==> config.mk <==
export PLATFORM = asap7
export DESIGN_NAME = seg7_scan_decoder
export DESIGN_NICKNAME = d
export VERILOG_FILES = /design/src/rtl/seg7_pkg.sv /design/src/rtl/seg7_glyph_decode.sv /design/src/rtl/seg7_scan_decoder.sv
export SDC_FILE = /design/constraint.sdc
export NUM_CORES = 1
export LEC_CHECK = 0
export BUFFER_PORTS_ARGS = -buffer_cell BUFx4_ASAP7_75t_R
export CAP_MARGIN = 20
export CORE_MARGIN = 2
export CORE_UTILIZATION = 33
export CORNER = BC
export DETAILED_ROUTE_END_ITERATION = 8
export PLACE_DENSITY = 0.53
export SKIP_CTS_REPAIR_TIMING = 1
export SYNTH_ARGS = -nofsm -noshare
export SYNTH_HDL_FRONTEND = slang
export SYNTH_SLANG_ARGS = --single-unit
==> constraint.sdc <==
# times in ps, capacitances in fF
create_clock -name clk -period 550 [get_ports clk]
set_input_delay 110 -clock clk [delete_from_list [all_inputs] [get_ports clk]]
set_output_delay 110 -clock clk [all_outputs]
set_load 1 [all_outputs]
==> src/rtl/seg7_pkg.sv <==
// Shared seven-segment definitions: active-low glyph table, blank codes and scan FSM states.
package seg7_pkg;

    localparam logic [6:0] SEG_BLANK = 7'h7F;
    localparam logic [7:0] AN_NONE   = 8'hFF;

    // Active-low segments, bit 6 = A ... bit 0 = G; index is the hex value.
    localparam logic [6:0] GLYPH [16] = '{
        7'b0000001, 7'b1001111, 7'b0010010, 7'b0000110,
        7'b1001100, 7'b0100100, 7'b0100000, 7'b0001111,
        7'b0000000, 7'b0000100, 7'b0001000, 7'b1100000,
        7'b0110001, 7'b1000010, 7'b0110000, 7'b0111000
    };

    typedef enum logic [1:0] {S_IDLE, S_SETTLE, S_HELD} state_e;

    function automatic logic onehot_low(input logic [7:0] an);
        int unsigned zeros;
        zeros = 0;
        for (int i = 0; i < 8; i++) begin
            if (!an[i]) zeros++;
        end
        return zeros == 1;
    endfunction

endpackage

==> src/rtl/seg7_glyph_decode.sv <==
// Combinational reverse lookup of an active-low segment pattern to its hex nibble.
module seg7_glyph_decode
    import seg7_pkg::*;
(
    input  logic [6:0] seg,
    output logic       hit,
    output logic [3:0] nibble
);

    always_comb begin
        hit    = 1'b0;
        nibble = 4'h0;
        for (int i = 0; i < 16; i++) begin
            if (seg == GLYPH[i]) begin
                hit    = 1'b1;
                nibble = 4'(i);
            end
        end
    end

endmodule

==> src/rtl/seg7_scan_decoder.sv <==
// Debounces multiplexed seven-segment scan lines and rebuilds 8-digit hex frames.
// Optional SEG7_SCAN_CHANGE_DET_EN adds frame_changed, flagging frames that differ from the last.
module seg7_scan_decoder
    import seg7_pkg::*;
#(
    parameter int unsigned STABLE_CYCLES = 4,
    parameter int unsigned NUM_DIGITS    = 8
) (
    input  logic                    clk,
    input  logic                    rst_n,
    input  logic [6:0]              seg,
    input  logic [NUM_DIGITS-1:0]   an,
    output logic                    frame_valid,
    output logic [4*NUM_DIGITS-1:0] frame_data,
    output logic                    err_seg,
    output logic                    err_anode
`ifdef SEG7_SCAN_CHANGE_DET_EN
    ,
    output logic                    frame_changed
`endif
);

    localparam logic [8:0] STABLE = 9'(STABLE_CYCLES);

    state_e                  state_q, state_d;
    logic [6:0]              seg_q, seg_prev_q;
    logic [NUM_DIGITS-1:0]   an_q, an_prev_q;
    logic [7:0]              cnt_q, cnt_d;
    logic [8:0]              cnt_inc;
    logic [NUM_DIGITS-1:0]   mask_q, mask_d;
    logic [3:0]              digit_q [NUM_DIGITS];
    logic [3:0]              digit_d [NUM_DIGITS];
    logic [4*NUM_DIGITS-1:0] digits_flat;
    logic                    same, eval, frame_load, an_ok, glyph_hit;
    logic                    err_seg_d, err_anode_d;
    logic [3:0]              glyph_nib;
    logic [2:0]              an_idx;

    seg7_glyph_decode u_glyph (
        .seg    (seg_q),
        .hit    (glyph_hit),
        .nibble (glyph_nib)
    );

    always_comb begin
        an_ok  = onehot_low(an_q);
        an_idx = 3'd0;
        for (int i = 0; i < NUM_DIGITS; i++) begin
            if (!an_q[i]) an_idx = 3'(i);
        end
        for (int i = 0; i < NUM_DIGITS; i++) begin
            digits_flat[4*i +: 4] = digit_q[i];
        end
    end

    // cnt_q counts identical samples seen so far; capture fires as the count hits STABLE.
    always_comb begin
        state_d = state_q;
        cnt_d   = cnt_q;
        eval    = 1'b0;
        same    = (seg_q == seg_prev_q) && (an_q == an_prev_q);
        cnt_inc = {1'b0, cnt_q} + 9'd1;
        unique case (state_q)
            S_IDLE: begin
                if (an_q != AN_NONE) begin
                    state_d = S_SETTLE;
                    cnt_d   = 8'd1;
                end
            end
            S_SETTLE: begin
                if (!same) begin
                    cnt_d = 8'd1;
                    if (an_q == AN_NONE) state_d = S_IDLE;
                end else begin
                    cnt_d = cnt_inc[7:0];
                    if (cnt_inc >= STABLE) begin
                        eval    = 1'b1;
                        state_d = S_HELD;
                    end
                end
            end
            S_HELD: begin
                if (!same) begin
                    cnt_d   = 8'd1;
                    state_d = (an_q == AN_NONE) ? S_IDLE : S_SETTLE;
                end
            end
            default: state_d = S_IDLE;
        endcase
    end

    // Frame hand-off clears the mask first so a same-cycle capture lands in the new frame.
    always_comb begin
        mask_d      = mask_q;
        digit_d     = digit_q;
        err_seg_d   = 1'b0;
        err_anode_d = 1'b0;
        frame_load  = (mask_q == '1);
        if (frame_load) mask_d = '0;
        if (eval) begin
            if (!an_ok) begin
                err_anode_d = 1'b1;
            end else if (!glyph_hit) begin
                err_seg_d = 1'b1;
            end else begin
                digit_d[an_idx] = glyph_nib;
                mask_d[an_idx]  = 1'b1;
            end
        end
    end

    always_ff @(posedge clk or negedge rst_n) begin
        if (!rst_n) begin
            state_q     <= S_IDLE;
            seg_q       <= SEG_BLANK;
            seg_prev_q  <= SEG_BLANK;
            an_q        <= AN_NONE;
            an_prev_q   <= AN_NONE;
            cnt_q       <= 8'd0;
            mask_q      <= '0;
            digit_q     <= '{default: 4'h0};
            frame_valid <= 1'b0;
            frame_data  <= '0;
            err_seg     <= 1'b0;
            err_anode   <= 1'b0;
        end else begin
            state_q     <= state_d;
            seg_q       <= seg;
            seg_prev_q  <= seg_q;
            an_q        <= an;
            an_prev_q   <= an_q;
            cnt_q       <= cnt_d;
            mask_q      <= mask_d;
            digit_q     <= digit_d;
            frame_valid <= frame_load;
            err_seg     <= err_seg_d;
            err_anode   <= err_anode_d;
            if (frame_load) frame_data <= digits_flat;
        end
    end

`ifdef SEG7_SCAN_CHANGE_DET_EN
    // frame_data still holds the previous frame when the new one is loaded.
    logic first_q;

    always_ff @(posedge clk or negedge rst_n) begin
        if (!rst_n) begin
            first_q       <= 1'b1;
            frame_changed <= 1'b0;
        end else begin
            frame_changed <= frame_load && (first_q || (digits_flat != frame_data));
            if (frame_load) first_q <= 1'b0;
        end
    end
`endif

endmodule

==> results.txt <==
The worst setup path is of the flip-flop to flip-flop kind. The internal power consumption came out at 0.000435 W. Entering global routing, the biggest net connects 73 pins.

The via count of the first global-routing pass was 4661. The DRC violation count after routing is 0. The upper clock frequency limit came out at 3.36 GHz. The transition time at the pin with the least slew margin came out at 180 ps. The peak-usage layer in the global routing report is M2. The final count of negative-setup-slack endpoints came out at 0. Yosys instantiated no cell more often than DFFASRHQNx1_ASAP7_75t_R. The clock slew seen by the registers of the worst setup and hold paths is 11 ps. The static leakage came out at 50.8 nW. The headroom to the max-slew limit is 43.8%. The M4 track utilization from global routing came out at 2.02%. The horizontal die dimension came out at 19.6 µm. The sequential element share of the synthesized area came out at 54.6%.

The detailed placement HPWL is 1080 µm. In the final design database the tool counted 682 nets. By area the synthesized netlist is led by DFFASRHQNx1_ASAP7_75t_R 55%, OA21x2_ASAP7_75t_R 8.6%, NAND2x1_ASAP7_75t_R 8.3%, INVx1_ASAP7_75t_R 3.3%, XOR2x2_ASAP7_75t_R 3.0%.

The initial standard-cell utilization of the core is 33.5%. Global routing used 4.88% of the available tracks across all layers. For this design, the sink count on the clock tree is 115. Once detail routing completed, the nets flagged for antenna violations numbered 0.

The routing usage on M3 came out at 9.48%. The via count normalized by instance count is 6.32. Relative to the synthesized area, the layout overhead comes to 20.8%.

The area taken by multi-input logic gates is 31.0 µm². The arrival time at the worst endpoint is 343 ps. The tree is rooted in a BUFx4_ASAP7_75t_R. The global placer's final weighted congestion came out at 0.530. STA classifies the critical path startpoint as a flip-flop. Power spread over the standard cell area amounts to 6260 nW/µm². The category of the worst setup path capture point is a flip-flop. Measured on the finished design, the core utilization comes to 40.5%. For the final database, setup skew stands at 6.08 ps.

The routed layout has 4996 vias. Adding up every negative setup slack in the final design gives 0 ps. Among all flip-flop cells after synthesis, the most frequent one is DFFASRHQNx1_ASAP7_75t_R. The global-route wire length before repair is 2440 µm. The number of distinct library cells after synthesis is 34. The total I/O pin count came out at 52. The die covers 382 µm².

The number of optimization iterations in the first detailed-route pass is 4. The cell taking the most area after synthesis is DFFASRHQNx1_ASAP7_75t_R. The H-tree depth is 4. In the synthesized netlist, the cells that appear most often are 115 x DFFASRHQNx1_ASAP7_75t_R, 76 x NAND2x1_ASAP7_75t_R, 67 x OA21x2_ASAP7_75t_R, 60 x INVx1_ASAP7_75t_R, 24 x OR3x1_ASAP7_75t_R. The critical path goes through XOR2x2 > OR4x1 > OR4x1 > OR5x1 > AO211x2 > NAND2x1 > OA21x2. The classification of the worst-slack hold path is flip-flop to flip-flop. The critical path data required time is 595 ps. The core area is 239 µm². After global routing the overflow that remains totals 0. The share of power burned in registers came out at 33.6%. The count of max-cap constraint violations came out at 0. The switching power is 0.000169 W.

The TritonCTS clock tree is done. The antenna diode count is 0. The summed instance area of the synthesized netlist is 79.9 µm².

The fraction of registers with async set/reset came out at 100%. The worst path uses 54.1% of the clock period. The per-instance average area after synthesis is 0.158 µm². In this run, the combinational gates consume 6.6% of the power. The buffer levels on the longest clock path is 2. In this run the core area contains 57 standard-cell rows. The post-detailed-route wirelength per cell is 1.92 µm. Setup repair after global routing left no endpoint under its margin. The filler cells instantiated in the layout total 1200. The post-route netlist has 28.3% of its cells at a drive strength greater than 1. Input and output buffers added on the ports amount to 51. The largest incremental delay on the critical path is 72 ps. The number of clock buffers inserted by TritonCTS came out at 17. The detailed router finished its first iteration with 99 violations.

Counting stages on the worst path, the most repeated cell is OR4x1_ASAP7_75t_R. The largest driver fanout on the critical path came out at 12. The post-route minimum period is 297 ps. The number of synthesized register bits is 115.

The gate count of the mapped netlist came out at 505. The total of warnings raised by yosys came out at 1. The clock group share of total power came out at 59.8%.

IR analysis of the VDD net gives a maximum drop of 2010 µV. The area fraction of the dominant cell type after synthesis came out at 54.6%. The area occupied by registers is 43.6 µm². In the global route stage, M2 resource usage came out at 11.3%. The proportion of total power due to net switching came out at 27.9%. The final-report hold violation count came out at 0. The cell with the largest stage delay on the worst path is DFFASRHQNx1_ASAP7_75t_R. The run finished with clean final reports. The final-report max-slew violation count came to 0.

The vertical extent of the die is 19.6 µm. The later pin in the worst-skew pair is clocked with a latency of 64 ps. Wires add up to 1520 µm.
power groups by stage:
stage	Clock (W)	Combinational [W]	Sequential, W
6_report	0.000361	0.0000398	0.000203
5_1_grt	0.000375	0.0000423	0.000203
4_1_cts	0.000365	0.0000396	0.000203
3_5_place_dp	0	0.0000396	0.000207
3_3_place_gp	0	0.0000395	0.000207
2_1_floorplan	0	0.0000327	0.000203
final cells by class:
cell class                      instances  area share, %
Tie cell                              115           5.21
Tap cell                              114           3.45
Clock inverter                          7          0.604
Multi-Input combinational cell        300           32.1
Sequential cell                       115           45.2
Inverter                               62           2.84
Clock buffer                           23           4.49
Timing Repair Buffer                   54           6.15
stage by stage:
stage	std cells	area [µm²]	setup slack (ps)	hold WS [ps]	total power [W]
floorplan	619	84.8	293	36.2	0.000236
global placement	758	90.9	262	37.6	0.000247
global route	790	96.5	244	39.1	0.000621
detailed placement	758	90.9	260	37.8	0.000247
finish	790	96.5	253	38.1	0.000604
CTS	788	95.8	255	38.2	0.000608
cell families (layout without fill, tap and decap cells):
group	after synthesis	count (layout)	synth area share [%]
buffers and inverters	89	146	6.66
flip-flops	115	115	54.6
XOR/XNOR	17	17	3.43
AND/OR/NAND/NOR	171	171	19.9
adder cells (fa/ha/maj)	2	2	0.329
AO/OA/AOI/OAI	110	110	15.1
other	1	115	0.0548
worst max-delay path, delay by kind of cell, from the launching register on:
family | cells | cell delay (ps)
compound gates | 2 | 45
flops | 1 | 72
simple gates | 4 | 128
xor+xnor | 1 | 30
placed cells by master, fill, tap and decap left out, types with 2 or more instances in the layout:
cell type	count
DFFASRHQNx1_ASAP7_75t_R	115
TIEHIx1_ASAP7_75t_R	115
NAND2x1_ASAP7_75t_R	76
OA21x2_ASAP7_75t_R	67
INVx1_ASAP7_75t_R	60
BUFx4_ASAP7_75t_R	52
OR3x1_ASAP7_75t_R	24
AO21x1_ASAP7_75t_R	21
BUFx10_ASAP7_75t_R	16
OR4x1_ASAP7_75t_R	15
XOR2x2_ASAP7_75t_R	15
NOR2x1_ASAP7_75t_R	11
OAI21x1_ASAP7_75t_R	10
AND3x1_ASAP7_75t_R	9
OR5x1_ASAP7_75t_R	8
AND4x1_ASAP7_75t_R	7
OR2x2_ASAP7_75t_R	7
AND2x2_ASAP7_75t_R	5
AO211x2_ASAP7_75t_R	5
AND5x1_ASAP7_75t_R	4
AO22x1_ASAP7_75t_R	4
INVx3_ASAP7_75t_R	3
INVx4_ASAP7_75t_R	3
INVx2_ASAP7_75t_R	2
NAND3x1_ASAP7_75t_R	2
MAJx2_ASAP7_75t_R	2
BUFx2_ASAP7_75t_R	2
BUFx8_ASAP7_75t_R	2
BUFx12_ASAP7_75t_R	2
BUFx16f_ASAP7_75t_R	2
per-layer routing:
layer / routed length, µm / share of wire, %
M7: 0 / 0
M6: 0 / 0
M5: 29 / 1.9
M4: 90 / 5.9
M3: 748 / 49
M2: 647 / 43
worst paths after layout:
| kind | startpoint | end | slack (ps) | depth (start not counted) |
|---|---|---|---|---|
| hold reg to reg | mask_q[5] | mask_q[5] | 38 | 1 |
| setup reg to reg | seg_q[6] | digit_q[11] | 253 | 7 |
| max in group asynchronous | rst_n | frame_data[24] | 354 | 2 |
| min in group asynchronous | rst_n | frame_data[19] | 64 | 1 |
| setup / recovery | seg_q[6] | digit_q[11] | 253 | 7 |
| hold / removal | mask_q[5] | mask_q[5] | 38 | 1 |
registers in the layout, indices dropped and copies added, names as in the netlist:
| register | count |
|---|---|
| seg_q | 7 |
| err_anode | 1 |
| an_q | 8 |
| cnt_q | 8 |
| err_seg | 1 |
| digit_q | 32 |
| state_q | 2 |
| frame_data | 32 |
| frame_valid | 1 |
| mask_q | 8 |
| seg_prev_q | 7 |
| an_prev_q | 8 |
(Power assumes the default switching activity.)
